--- src/rtl/fetch_pkg.sv ---
// Shared types and constants for the instruction-fetch prefetch unit.
package fetch_pkg;

  localparam logic [31:0] NOP_INSTR            = 32'h0000_0000;
  localparam logic [31:0] DEFAULT_RESET_VECTOR = 32'h0000_0000;

  typedef enum logic [1:0] {
    ST_IDLE = 2'd0,
    ST_WAIT = 2'd1,
    ST_KILL = 2'd2
  } fetch_state_e;

  typedef struct packed {
    logic [31:0] pc;
    logic [31:0] instr;
  } pf_entry_t;

  function automatic logic [31:0] align_pc(input logic [31:0] a);
    return a & ~32'h0000_0003;
  endfunction

endpackage

--- src/rtl/fetch_prefetch_unit_if.sv ---
// Instruction-memory request/response bus between the fetch unit and memory.
interface fetch_prefetch_unit_if;

  logic        IMemReq;
  logic [31:0] IMemAddr;
  logic        IMemReady;
  logic        IMemRValid;
  logic [31:0] IMemRData;

  modport master (
    output IMemReq,
    output IMemAddr,
    input  IMemReady,
    input  IMemRValid,
    input  IMemRData
  );

  modport slave (
    input  IMemReq,
    input  IMemAddr,
    output IMemReady,
    output IMemRValid,
    output IMemRData
  );

endinterface

--- src/rtl/fetch_pf_fifo.sv ---
// Small synchronous FIFO of {pc, instr} entries; flush empties it in one cycle.
module fetch_pf_fifo
  import fetch_pkg::*;
#(
  parameter  int PF_DEPTH = 2,
  localparam int AW       = $clog2(PF_DEPTH),
  localparam int CW       = $clog2(PF_DEPTH + 1)
) (
  input  logic          CLK,
  input  logic          RST,
  input  logic          push,
  input  pf_entry_t     wdata,
  input  logic          pop,
  input  logic          flush,
  output logic [CW-1:0] count,
  output pf_entry_t     head
);

  pf_entry_t      mem [PF_DEPTH];
  logic [AW-1:0]  wr_ptr;
  logic [AW-1:0]  rd_ptr;

  always_ff @(posedge CLK) begin
    if (push && !flush) begin
      mem[wr_ptr] <= wdata;
    end
  end

  // Pointers wrap naturally because the depth is a power of two.
  always_ff @(posedge CLK or posedge RST) begin
    if (RST) begin
      wr_ptr <= '0;
      rd_ptr <= '0;
      count  <= '0;
    end else if (flush) begin
      wr_ptr <= '0;
      rd_ptr <= '0;
      count  <= '0;
    end else begin
      if (push) wr_ptr <= wr_ptr + AW'(1);
      if (pop)  rd_ptr <= rd_ptr + AW'(1);
      case ({push, pop})
        2'b10:   count <= count + CW'(1);
        2'b01:   count <= count - CW'(1);
        default: count <= count;
      endcase
    end
  end

  assign head = mem[rd_ptr];

endmodule

--- src/rtl/fetch_prefetch_unit.sv ---
// IF-stage producer: owns the PC, issues one outstanding imem request, buffers responses.
module fetch_prefetch_unit
  import fetch_pkg::*;
#(
  parameter logic [31:0] RESET_VECTOR = DEFAULT_RESET_VECTOR,
  parameter int          PF_DEPTH     = 2
) (
  input  logic                         CLK,
  input  logic                         RST,
  input  logic                         StallF,
  input  logic                         RedirectF,
  input  logic [31:0]                  RedirectPC,
  fetch_prefetch_unit_if.master        imem,
  output logic [31:0]                  InstrF,
  output logic [31:0]                  PCPlus4F,
  output logic                         ValidF
);

  localparam int CW = $clog2(PF_DEPTH + 1);
  localparam int OW = CW + 1;

  fetch_state_e  state_q;
  logic [31:0]   pc_q;
  logic [31:0]   tag_q;

  logic [CW-1:0] count;
  pf_entry_t     head;
  pf_entry_t     wentry;

  logic          outst;
  logic          pop;
  logic          push;
  logic          req;
  logic          accept;
  logic [OW-1:0] occ;

  // Credit check counts the in-flight request so a response always has a free slot.
  always_comb begin
    outst  = (state_q != ST_IDLE);
    ValidF = (count != '0);
    pop    = ValidF && !StallF && !RedirectF;
    occ    = {1'b0, count} + OW'(outst) - OW'(pop);
    req    = !RST && !RedirectF
             && ((state_q == ST_IDLE) || imem.IMemRValid)
             && (occ < OW'(PF_DEPTH));
    accept = req && imem.IMemReady;
    push   = (state_q == ST_WAIT) && imem.IMemRValid && !RedirectF;
    wentry = '{pc: tag_q, instr: imem.IMemRData};
  end

  assign imem.IMemReq  = req;
  assign imem.IMemAddr = pc_q;

  always_ff @(posedge CLK or posedge RST) begin
    if (RST) begin
      state_q <= ST_IDLE;
      pc_q    <= RESET_VECTOR;
    end else if (RedirectF) begin
      pc_q    <= align_pc(RedirectPC);
      state_q <= (outst && !imem.IMemRValid) ? ST_KILL : ST_IDLE;
    end else begin
      if (accept) pc_q <= pc_q + 32'd4;
      case (state_q)
        ST_IDLE: if (accept) state_q <= ST_WAIT;
        ST_WAIT,
        ST_KILL: if (imem.IMemRValid) state_q <= accept ? ST_WAIT : ST_IDLE;
        default: state_q <= ST_IDLE;
      endcase
    end
  end

  // Address of the outstanding request, attached to its response on push.
  always_ff @(posedge CLK) begin
    if (accept) tag_q <= pc_q;
  end

  fetch_pf_fifo #(
    .PF_DEPTH (PF_DEPTH)
  ) u_fifo (
    .CLK   (CLK),
    .RST   (RST),
    .push  (push),
    .wdata (wentry),
    .pop   (pop),
    .flush (RedirectF),
    .count (count),
    .head  (head)
  );

  assign InstrF   = ValidF ? head.instr         : NOP_INSTR;
  assign PCPlus4F = ValidF ? head.pc + 32'd4    : 32'h0000_0000;

endmodule

--- src/flat_wrapper.sv ---
// flat-port wrapper written by rule: the top's interface ports become plain ports
module fetch_prefetch_unit_flat import fetch_pkg::*;
#(
  parameter logic [31:0] RESET_VECTOR = DEFAULT_RESET_VECTOR,
  parameter int          PF_DEPTH     = 2
)
  (CLK, RST, StallF, RedirectF, RedirectPC, InstrF, PCPlus4F, ValidF, imem_IMemReq, imem_IMemAddr, imem_IMemReady, imem_IMemRValid, imem_IMemRData);
  fetch_prefetch_unit_if imem_i ();
  input  logic CLK;
  input  logic RST;
  input  logic StallF;
  input  logic RedirectF;
  input  logic [31:0] RedirectPC;
  output logic [31:0] InstrF;
  output logic [31:0] PCPlus4F;
  output logic ValidF;
  output wire logic [$bits(imem_i.IMemReq)-1:0] imem_IMemReq;
  output wire logic [$bits(imem_i.IMemAddr)-1:0] imem_IMemAddr;
  input wire logic [$bits(imem_i.IMemReady)-1:0] imem_IMemReady;
  input wire logic [$bits(imem_i.IMemRValid)-1:0] imem_IMemRValid;
  input wire logic [$bits(imem_i.IMemRData)-1:0] imem_IMemRData;
  assign imem_IMemReq = imem_i.IMemReq;
  assign imem_IMemAddr = imem_i.IMemAddr;
  assign imem_i.IMemReady = imem_IMemReady;
  assign imem_i.IMemRValid = imem_IMemRValid;
  assign imem_i.IMemRData = imem_IMemRData;
  fetch_prefetch_unit #(.RESET_VECTOR(RESET_VECTOR), .PF_DEPTH(PF_DEPTH)) u_core (.CLK(CLK), .RST(RST), .StallF(StallF), .RedirectF(RedirectF), .RedirectPC(RedirectPC), .imem(imem_i), .InstrF(InstrF), .PCPlus4F(PCPlus4F), .ValidF(ValidF));
endmodule
--- config.mk ---
export PLATFORM = asap7
export DESIGN_NAME = fetch_prefetch_unit_flat
export DESIGN_NICKNAME = d
export VERILOG_FILES = /design/src/rtl/fetch_pkg.sv /design/src/rtl/fetch_prefetch_unit_if.sv /design/src/rtl/fetch_pf_fifo.sv /design/src/rtl/fetch_prefetch_unit.sv /design/src/flat_wrapper.sv
export SDC_FILE = /design/constraint.sdc
export NUM_CORES = 1
export LEC_CHECK = 0
export ABC_AREA = 1
export BUFFER_PORTS_ARGS = -buffer_cell BUFx4_ASAP7_75t_R
export CORE_AREA = 2 2 23 23.2
export CORNER = BC
export CTS_CLUSTER_SIZE = 10
export DETAILED_ROUTE_END_ITERATION = 12
export DIE_AREA = 0 0 25 25.2
export SYNTH_ARGS = -nofsm -noshare
export SYNTH_HDL_FRONTEND = slang
export SYNTH_SLANG_ARGS = --single-unit
--- constraint.sdc ---
# times in ps, capacitances in fF
create_clock -name CLK -period 295 [get_ports CLK]
set_input_delay 59 -clock CLK [delete_from_list [all_inputs] [get_ports CLK]]
set_output_delay 59 -clock CLK [all_outputs]
set_load 2 [all_outputs]
==> results.md, run 1 <==
* Status: complete, but fails checks
* Failing checks: setup timing
* Die ar. at 630 µm²
* Syn_area_per_cell at 0.122 µm²
* Routed Antenna Nets at 0
* Crit-path max FO at 9
* Clock power share at 16.0%
* H-tree levels at 4
* Num Clock Sinks at 190
* Share of post-route cells with drive strength above 1 at 24.4%
* Tcrit/Tclk final at 122%
* Async S/R FF share, synth at 18.9%
* Min-delay worst type: in2reg
* Starting Density at 35.1%
* Crit start category: flop
* CP max stage delay at 46 ps
* Crit path required time at 236 ps
* Post-synthesis xor/xnor area fraction at 1.79%
* Worst VDD drop at 8.85 mV
* Compound-Gate Fraction of Synth Area at 23.0%
* Setup Crit Path Kind: reg2out
* Final HPWL DP at 2550 µm
* Final WS setup at -65.4 ps
* Net count, final at 1563
* Vias per std cell at 6.29
* CTS Hold Buffers Added at 0
* Routed WL at 3250 µm
* Simple-gate portion of the synthesized area at 29.1%
* Wire length on M2 at 1450 µm
* CTS Buf Count at 17
* Critical path arrival at 301 ps
* Sw Ratio at 37.9%
* DRC viols at 0
* Internal power at 3.51 mW
* Final core utilization at 42.8%
* # rows at 77
* Max Root-Sink Buffers at 2
* Core ar. at 434 µm²
* Main combinational cell family by area after synthesis: simple AND/OR/NAND/NOR gates
* Worst rel slew slack at 70.4%
* Top cells by area, synth: DFFHQNx1, NOR2x1, AO21x1
* Total power at 5.66 mW
* Pwr dens at 30400 nW/µm²
* Adder-cell area share of the yosys netlist at 0%
* Max Slew Vio Count at 0
* Top FF cell, synth: DFFHQNx1
* Vias in the first global route at 9725
* Ports at 168
* Avg WL per Cell at 1.96 µm
* Dpl cells at 1621
* Port Buffers at 161
* Most numerous cell in the Yosys netlist: NOR2x1
* DRT iter0 DRCs at 202
* Tmin final at 360 ps
* Setup-failing EPs final at 29
* Yosys top cell area share at 29.5%
* Wire length on M3 at 1380 µm
* First-pass GRT wire length at 5160 µm
* Sequential share of the synthesized area at 38.4%
* Total grt overflow at 0
* Final hold violation count at 0
* Drt pass-1 iters at 4
* Worst Skew at 5.16 ps
* DP Area at 178 µm²
* Critical-path cell list: BUFx6f, BUFx4f, NAND2x1, OAI21x1, NOR2x1, NAND2x1, NOR2x2, NAND2x1, OA21x2, NOR2x1, BUFx4
* GRT Util Overall at 6.34%
* RSZ-0062 raised after global routing: yes
* Chip Width at 25 µm
* Worst slew pin tran at 94.6 ps
* FMAX at 2.77 GHz
* CTS tree: built
* CP max stage cell: DFFASRHQNx1
* CP Capture Type: output pin
* WL M4 at 291 µm
* Synthesis Warnings at 1
* Leak Pwr at 110 nW
* DR vias at 10.4k
* Cell accounting for the most synthesized area: DFFHQNx1
* Clk pin slew, worst setup/hold paths at 17 ps
* Final GP Congestion at 0.531
* Synth unique cells at 31
* CTS root buffer: BUFx4
* Most common cell on crit path: NAND2x1
* P_sw at 2.14 mW
* ANT cells at 0
* Largest net degree at the start of global routing at 40
* Sequential power share at 32.1%
* Finished Layout Cells at 1660
* Syn Inst Count at 1249
* Final instance area at 186 µm²
* Clk Latency, worst-skew pair at 66 ps
* Max Cap Viol at 0
* Commonest cells in the netlist: NOR2x1, AO21x1, DFFHQNx1
* Comb power frac at 52.0%
* Post-Syn Area at 152 µm²
* Die height at 25.2 µm
* Yosys reg bits at 190
* Area delta synth->final at 22.0%
[sequential cells by signal, indices dropped and copies added, names as in the netlist]
register and flops:
u_core.u_fifo.mem 124, u_core.imem.IMemAddr 30, u_core.tag_q 30, u_core.state_q 2, u_core.u_fifo.count 2, u_core.u_fifo.rd_ptr 1, u_core.u_fifo.wr_ptr 1
[per-layer routing]
layer  share of wire, %  up-vias  track usage, %
M2                   45     5510            15.7
M7                    0        -               0
M3                   42      421            11.0
M1                    -     4408               -
M4                  8.9      102            2.41
M5                  4.0        0            2.14
M6                    0        0               0
[area by class of cell]
cell class                      instances  area [µm²]
Fill cell                            2236         248
Clock inverter                         10        1.60
Sequential cell                       190        58.6
Inverter                              145        6.42
Tie cell                               40        1.75
Timing Repair Buffer                  254        25.8
Multi-Input combinational cell        845        82.7
Tap cell                              154        4.49
Clock buffer                           22        4.72
[power groups by stage]
stage               clock [mW]  combinational [mW]  sequential (mW)
floorplan                    0                2.01             1.82
global placement             0                2.91             1.84
detailed placement           0                2.92             1.85
CTS                      0.917                2.96             1.82
global route             0.946                3.11             1.84
finish                   0.902                2.94             1.81
[path summary, 6_finish.rpt]
check / from / endpoint / slack [ps] / depth (start not counted)
hold / removal: RedirectPC[2] / u_core.imem.IMemAddr[2]$_DFFE_PP0P_ / 9 / 3
setup / recovery: u_core.u_fifo.rd_ptr$_DFFE_PP0P_ / PCPlus4F[27] / -65 / 11
setup reg to reg: u_core.imem.IMemAddr[2]$_DFFE_PP0P_ / u_core.imem.IMemAddr[30]$_DFFE_PP0P_ / 58 / 8
max in group asynchronous: RST / u_core.imem.IMemAddr[7]$_DFFE_PP0P_ / 241 / 3
hold reg to reg: u_core.imem.IMemAddr[10]$_DFFE_PP0P_ / u_core.imem.IMemAddr[10]$_DFFE_PP0P_ / 42 / 1
min in group asynchronous: RST / u_core.imem.IMemAddr[29]$_DFFE_PP0P_ / 26 / 3
[metrics by stage]
stage | setup TNS [ps] | worst slack, ps | hold WS (ps)
final | -1544 | -65.4 | 8.67
after global routing | -2152 | -81.0 | 3.44
after CTS | -1632 | -67.3 | 4.86
after detailed placement | -8.30 | -4.89 | 41.5
after global placement | -7.54 | -4.72 | 41.7
after floorplan | 0 | 23.5 | 39.5
[logic make-up (layout without fill, tap and decap cells)]
family,count (synthesis),after routing
buf+inv,212,431
compound gates,350,350
xor+xnor,17,17
simple gates,478,478
other cells,2,40
flops,190,190
[cells in the final DEF, fill, tap and decap left out, types with 2 or more instances in the layout]
cell type	instances
INVx6	2
AND3x4	2
NOR2x1	236
BUFx4f	2
BUFx10	16
INVx8	3
TIELOx1	4
INVx1	140
BUFx24	2
NOR2x2	4
AND4x1	3
OA21x2	10
INVx2	5
OR2x2	2
BUFx3	74
NOR3x1	7
DFFASRHQNx1	36
DFFHQNx1	154
AO21x1	202
OAI21x1	66
NAND2x1	140
NAND3x1	16
AOI22x1	5
AND3x1	25
AOI21x1	65
XOR2x2	17
AND2x2	30
BUFx4	161
BUFx6f	17
TIEHIx1	36
NAND2x2	9
[worst max-delay path, delay by kind of cell, from the launching register on]
family / cells / cell delay [ps]
AOI/OAI and AO/OA: 2 / 34
buffers and inverters: 3 / 58
DFF: 1 / 46
and+or+nand+nor: 6 / 91
[repair_timing]
item / in CTS / in global routing
endpoints found under the setup margin: 63 / 63
gates resized for setup: 17 / 7
pin swaps: 3 / 4
setup buffers: 4 / 3
endpoints found under the hold margin: 0 / 0
(Power assumes the default switching activity.)
==> run 2, diff against run 1 <==
CELL_PAD_IN_SITES_DETAIL_PLACEMENT = 0   (was unset)
CELL_PAD_IN_SITES_GLOBAL_PLACEMENT = 2   (was unset)
PLACE_DENSITY = 0.73   (was unset)
TNS_END_PERCENT = 5   (was unset)
==> run 2 against run 1 <==
Core utilization is 0.067 points higher. Hold slack worse by 0.54 ps. The run still ends with setup timing unresolved. Sequential cell count stayed put.
==> results.md, run 2 (synthesized netlist as in run 1, its figures left out) <==
* Multi-input logic area at 83.0 µm² (+0.37%)
* Final core utilization at 42.9% (+0.067 points)
* CTS tree: built
* Worst slew pin tran at 103 ps (+8.89 ps)
* DRT iter0 DRCs at 174 (-14%)
* First-pass GRT wire length at 5270 µm (+2.1%)
* CP max stage cell: DFFASRHQNx1
* Routed Antenna Nets at 0 (unchanged)
* Final GP Congestion at 0.546 (+2.9%)
* Most frequent cells in the layout: NOR2x1, AO21x1, BUFx4
* Internal power at 3.57 mW (+1.7%)
* Worst Skew at 6.11 ps (+0.956 ps)
* # rows at 77 (unchanged)
* Comb power frac at 52.0% (about the same)
* Worst setup path startpoint: u_core.u_fifo.rd_ptr$_DFFE_PP0P_
* Critical-path cell list: BUFx6f, BUFx12f, NAND2x1, OAI21x1, NOR2x1, NAND2x1, NOR2x2, NAND2x1, OA21x2, NOR2x1, BUFx4
* Avg WL per Cell at 2.03 µm (+3.5%)
* Clock power share at 16.2% (+0.2 points)
* CP max stage delay at 43 ps (-3 ps)
* Tcrit/Tclk final at 122% (-0.61 points)
* Most common cell on crit path: NAND2x1
* CP Capture Type: output pin
* Layout fillers at 2373 (+6.1%)
* RR Startpoint: u_core.u_fifo.count[0]$_DFFE_PP0P_
* FMAX at 2.79 GHz (+0.50%)
* Net count, final at 1555 (-0.51%)
* WL M4 at 273 µm (-6.2%)
* Tmin final at 359 ps (-1.79 ps)
* Max FFs per register at 124 (unchanged)
* Final HPWL DP at 2580 µm (+1.2%)
* Share of post-route cells with drive strength above 1 at 24.4% (+0.063 points)
* Starting Density at 35.1% (unchanged)
* Die height at 25.2 µm (unchanged)
* Largest Register: u_core.u_fifo.mem
* Crit path capture: PCPlus4F[27]
* Failing checks: setup timing
* Worst rel slew slack at 67.7% (-2.8 points)
* Critical path depth in cells at 11 (unchanged)
* CTS Buf Count at 17 (unchanged)
* Critical path arrival at 300 ps (-2 ps)
* Clk Latency, worst-skew pair at 66 ps (about the same)
* DP Area at 177 µm² (-0.59%)
* CP delay by family, top: simple AND/OR/NAND/NOR gates
* Pwr dens at 30600 nW/µm² (+0.55%)
* Total grt overflow at 0 (unchanged)
* CTS root buffer: BUFx4
* Vias in the first global route at 9585 (-1.4%)
* Hold WS at 8.13 ps (-0.536 ps)
* Sequential cell area at 58.6 µm² (unchanged)
* Register-to-Register Setup Slack at 57 ps (about the same)
* Wire length on M2 at 1570 µm (+7.7%)
* Setup-failing EPs final at 50 (+72%)
* Crit-path max FO at 8 (-1)
* Wire length on M3 at 1380 µm (+0.44%)
* P_sw at 2.12 mW (-0.89%)
* Vias per std cell at 6.31 (+0.30%)
* H-tree levels at 4 (unchanged)
* Final instance area at 186 µm² (+0.16%)
* Crit start category: flop
* Sw Ratio at 37.3% (-0.60 points)
* Num Clock Sinks at 190 (unchanged)
* Worst r2r dst: u_core.imem.IMemAddr[6]$_DFFE_PP0P_
* DRC viols at 0 (unchanged)
* Min-delay worst type: in2reg
* Routed WL at 3350 µm (+3.0%)
* Max Root-Sink Buffers at 2 (unchanged)
* Largest net degree at the start of global routing at 38 (-5.0%)
* Die ar. at 630 µm² (unchanged)
* Setup Crit Path Kind: reg2out
* Drt pass-1 iters at 4 (unchanged)
* Final hold violation count at 0 (unchanged)
* Clk pin slew, worst setup/hold paths at 16 ps (about the same)
* Worst VDD drop at 10.1 mV (+14%)
* Finished Layout Cells at 1652 (-0.48%)
* Chip Width at 25 µm (unchanged)
* GRT Util Overall at 6.53% (+0.19 points)
* Crit path required time at 236 ps (about the same)
* R2r worst-path depth at 9 (+1)
* Most common cell after layout, fill and taps aside: NOR2x1
* Leak Pwr at 111 nW (+1.2%)
* Port Buffers at 161 (unchanged)
* Status: complete, but fails checks
* ANT cells at 0 (unchanged)
* Dpl cells at 1607 (-0.86%)
* Core ar. at 434 µm² (unchanged)
* Final WS setup at -63.6 ps (+1.79 ps)
* Ports at 168 (unchanged)
* Max Cap Viol at 0 (unchanged)
* RSZ-0062 raised after global routing: yes
* Max Slew Vio Count at 0 (unchanged)
* Crit path buf inv count at 3 (unchanged)
* DR vias at 10.4k (-0.18%)
* Area delta synth->final at 22.2%
* Sequential power share at 31.8% (-0.3 points)
* CTS Hold Buffers Added at 0 (unchanged)
-- run 2: changes by cell type in the layout (fill, tap and decap cells not counted), sizes merged --
cell     change
BUF          -5
CKINVDC      -2
INV          -1
-- run 2: per-layer routing --
layer | share of wire [%] | up-vias | global-route usage (%)
M2 | 47 | 5566 | 16.5
M5 | 3.8 | 0 | 2.02
M6 | 0 | 0 | 0
M3 | 41 | 360 | 11.1
M4 | 8.2 | 105 | 2.67
M1 | - | 4391 | -
M7 | 0 | - | 0
-- run 2: area by class of cell --
type / count / area share, %
Clock inverter: 7 / 0.383
Tap cell: 154 / 2.41
Tie cell: 40 / 0.939
Multi-Input combinational cell: 845 / 44.6
Inverter: 145 / 3.50
Timing Repair Buffer: 246 / 13.9
Clock buffer: 25 / 2.90
Sequential cell: 190 / 31.4
-- run 2: stage by stage --
step	power (mW)	worst slack, ps	TNS (ps)
detailed placement	4.74	-4.12	-20.9
floorplan	3.83	23.5	0
CTS	5.74	-66.7	-1931
global route	5.94	-79.3	-2508
global placement	4.73	-2.33	-7.94
finish	5.70	-63.6	-1634
-- run 2: timing repair --
item                       in CTS  in global routing
gates resized for setup        29                 12
cloned                          5                  0
setup endpoints to repair      62                 64
setup buffers                   5                  3
pin swaps                      26                 22
-- run 2: power by group through the flow --
stage | Sequential [mW] | Clock (mW) | Combinational, mW
finish | 1.81 | 0.922 | 2.96
global route | 1.83 | 0.965 | 3.14
CTS | 1.81 | 0.937 | 2.99
detailed placement | 1.85 | 0 | 2.89
global placement | 1.84 | 0 | 2.88
floorplan | 1.82 | 0 | 2.01
-- run 2: how the worst min path moves through the flow --
| stage | from | endpoint | slack, ps | cells past startpoint |
|---|---|---|---|---|
| 4_1_cts | RedirectPC[3] | u_core.imem.IMemAddr[3]$_DFFE_PP0P_ | 6 | 3 |
| 3_3_place_gp | u_core.imem.IMemAddr[10]$_DFFE_PP0P_ | u_core.imem.IMemAddr[10]$_DFFE_PP0P_ | 42 | 1 |
| 5_1_grt | imem_IMemRData[8] | u_core.u_fifo.mem[1][8]$_DFFE_PP_ | 3 | 2 |
| 3_5_place_dp | u_core.imem.IMemAddr[10]$_DFFE_PP0P_ | u_core.imem.IMemAddr[10]$_DFFE_PP0P_ | 42 | 1 |
| 6_report | imem_IMemRData[8] | u_core.u_fifo.mem[1][8]$_DFFE_PP_ | 8 | 2 |
| 2_1_floorplan | u_core.imem.IMemAddr[10]$_DFFE_PP0P_ | u_core.imem.IMemAddr[10]$_DFFE_PP0P_ | 40 | 1 |
==> run 3, diff against run 2 <==
GPL_TIMING_DRIVEN = 0   (was unset)
clock period = 420 ps   (was 295 ps; I/O delays follow)
==> run 3 against run 2 <==
Design area shrank 1.7%. Sequential share of layout area grew 0.54 points. Die area is the same. The run now ends clean. Power shrank 32%. Clock skew shrank 1.5 ps. Global-route usage grew 0.64 points. Sequential cell count is the same. Hold slack gained 26 ps. Combinational power shrank 34%.
==> results.md, run 3 (synthesized netlist as in run 1, its figures left out) <==
* Status: complete, no violations
* CP delay by family, top: buffers and inverters
* Vias in the first global route at 9841 (+2.7%)
* Worst VDD drop at 6.21 mV (-38%)
* CTS root buffer: BUFx4
* Max Root-Sink Buffers at 2 (unchanged)
* Area delta synth->final at 20.2%
* Final hold violation count at 0 (unchanged)
* CTS tree: built
* Avg WL per Cell at 2.27 µm (+12%)
* Clock power share at 17.0% (+0.8 points)
* DRC viols at 0 (unchanged)
* Most frequent cells in the layout: NOR2x1, AO21x1, BUFx4
* Vias per std cell at 6.44 (+2.2%)
* CTS Buf Count at 17 (unchanged)
* Leak Pwr at 106 nW (-4.4%)
* DR vias at 10.6k (+1.9%)
* Critical-path cell list: BUFx6f, BUFx3, OAI21x1, NOR2x1, NAND2x1, INVx1, NAND2x1, NOR2x1, NAND2x1, OAI21x1, NOR2x1, BUFx4
* Core ar. at 434 µm² (unchanged)
* Clk Latency, worst-skew pair at 65 ps (about the same)
* Sequential power share at 32.8% (+1.0 points)
* Largest Register: u_core.u_fifo.mem
* CP max stage cell: DFFASRHQNx1
* Final WS setup at 14.6 ps (+78.3 ps)
* Port Buffers at 161 (unchanged)
* Clk pin slew, worst setup/hold paths at 15 ps (about the same)
* Total grt overflow at 0 (unchanged)
* Tcrit/Tclk final at 96.5%
* First-pass GRT wire length at 5650 µm (+7.2%)
* Routed WL at 3750 µm (+12%)
* WHS Endpoint: u_core.imem.IMemAddr[3]$_DFFE_PP0P_
* Tmin final at 405 ps
* Crit path required time at 336 ps (+100 ps)
* Pwr dens at 21200 nW/µm² (-31%)
* Setup Crit Path Kind: reg2out
* Crit start category: flop
* Worst rel slew slack at 26.0% (-42 points)
* Internal power at 2.42 mW (-32%)
* Final core utilization at 42.2% (-0.72 points)
* Sequential cell area at 58.6 µm² (unchanged)
* DRT iter0 DRCs at 167 (-4.0%)
* Worst Skew at 4.63 ps (-1.49 ps)
* Die height at 25.2 µm (unchanged)
* Worst slew pin tran at 237 ps (+133 ps)
* CP max stage delay at 52 ps (+9 ps)
* # rows at 77 (unchanged)
* Hold Crit Depth at 3 (+1)
* Crit-path max FO at 10 (+2)
* Max Slew Vio Count at 0 (unchanged)
* Routed Antenna Nets at 0 (unchanged)
* GRT Util Overall at 7.17% (+0.64 points)
* Final HPWL DP at 3000 µm (+17%)
* Max FFs per register at 124 (unchanged)
* CP Capture Type: output pin
* ANT cells at 0 (unchanged)
* Crit path buf inv count at 4 (+1)
* Num Clock Sinks at 190 (unchanged)
* Layout fillers at 2341 (-1.3%)
* Critical path arrival at 321 ps (+22 ps)
* Worst r2r dst: u_core.imem.IMemAddr[30]$_DFFE_PP0P_
* H-tree levels at 4 (unchanged)
* Starting Density at 35.1% (unchanged)
* Worst Hold Launch: RedirectPC[3]
* Worst slack, placed at 72.7 ps (+76.8 ps)
* Max Cap Viol at 0 (unchanged)
* Min-delay worst type: in2reg
* Drt pass-1 iters at 3 (-1)
* P_sw at 1.46 mW (-31%)
* Largest net degree at the start of global routing at 37 (-2.6%)
* Most common cell after layout, fill and taps aside: NOR2x1
* Register-to-Register Setup Slack at 162 ps (+105 ps)
* Final GP Congestion at 0.560 (+2.5%)
* Comb power frac at 50.2% (-1.8 points)
* RSZ-0062 raised after global routing: yes
* Setup-failing EPs final at 0 (-100%)
* Net count, final at 1551 (-0.26%)
* R2r worst-path depth at 9 (unchanged)
* Ports at 168 (unchanged)
* Multi-input logic area at 82.4 µm² (-0.72%)
* Sw Ratio at 37.7% (+0.42 points)
* FMAX at 2.47 GHz
* RR Startpoint: u_core.u_fifo.count[1]$_DFFE_PP0P_
* Die ar. at 630 µm² (unchanged)
* Chip Width at 25 µm (unchanged)
* Share of post-route cells with drive strength above 1 at 23.6% (-0.87 points)
## run 3: cell type report
class	instances	area share, %
inverter	145	3.50
sequential	190	32.0
clock buffer	29	3.26
tap	154	2.45
tie	40	0.955
clock inverter	3	0.279
timing repair buffer	175	9.64
multi-input combinational	845	45.0
buffer	67	2.96
## run 3: power groups by stage
stage / combinational (mW) / clock (mW) / sequential, mW
2_1_floorplan: 1.41 / 0 / 1.28
3_3_place_gp: 1.93 / 0 / 1.29
3_5_place_dp: 1.93 / 0 / 1.30
4_1_cts: 1.93 / 0.671 / 1.27
5_1_grt: 2.06 / 0.689 / 1.29
6_report: 1.95 / 0.661 / 1.27
## run 3: worst max path at each step
stage                                          start      endpoint  slack, ps  cells after the start
floorplan           u_core.u_fifo.rd_ptr$_DFFE_PP0P_  PCPlus4F[25]        123                     12
CTS                 u_core.u_fifo.rd_ptr$_DFFE_PP0P_  PCPlus4F[25]        0.5                     13
finish              u_core.u_fifo.rd_ptr$_DFFE_PP0P_  PCPlus4F[29]         15                     12
global placement    u_core.u_fifo.rd_ptr$_DFFE_PP0P_  PCPlus4F[23]         73                     13
detailed placement  u_core.u_fifo.rd_ptr$_DFFE_PP0P_  PCPlus4F[25]         73                     13
global route        u_core.u_fifo.rd_ptr$_DFFE_PP0P_  PCPlus4F[18]         -4                     10
## run 3: metrics by stage
step | power (mW) | TNS, ps | instances | hold WS [ps] | area, µm²
2_1_floorplan | 2.69 | 0 | 1287 | 39.5 | 154
3_3_place_gp | 3.22 | 0 | 1602 | 42.6 | 175
3_5_place_dp | 3.23 | 0 | 1602 | 43.6 | 175
4_1_cts | 3.88 | 0 | 1634 | 31.1 | 182
5_1_grt | 4.04 | -11.1 | 1648 | 29.5 | 183
6_report | 3.88 | 0 | 1648 | 34.3 | 183
## run 3: repair_timing
item,in CTS,in global routing
setup endpoints to repair,0,12
gates resized for setup,0,10
hold buffers,0,0
setup buffers,0,14
## run 3: worst register-to-register path, stage delays in order (launching register included)
cell and delay, ps:
DFFASRHQNx1 54, NAND2x2 27, NAND2x2 29, OAI21x1 11, NAND2x1 18, NOR2x2 15, AOI21x1 29, BUFx3 34
AOI21x1 17, OAI21x1 7
## run 3: layer usage
metal | wire length, µm | vias up | track usage (%)
M7 | 0 | - | 0
M6 | 0 | 0 | 0
M5 | 132 | 0 | 2.03
M4 | 288 | 105 | 2.67
M3 | 1670 | 403 | 13.3
M2 | 1660 | 5729 | 17.2
M1 | - | 4384 | -
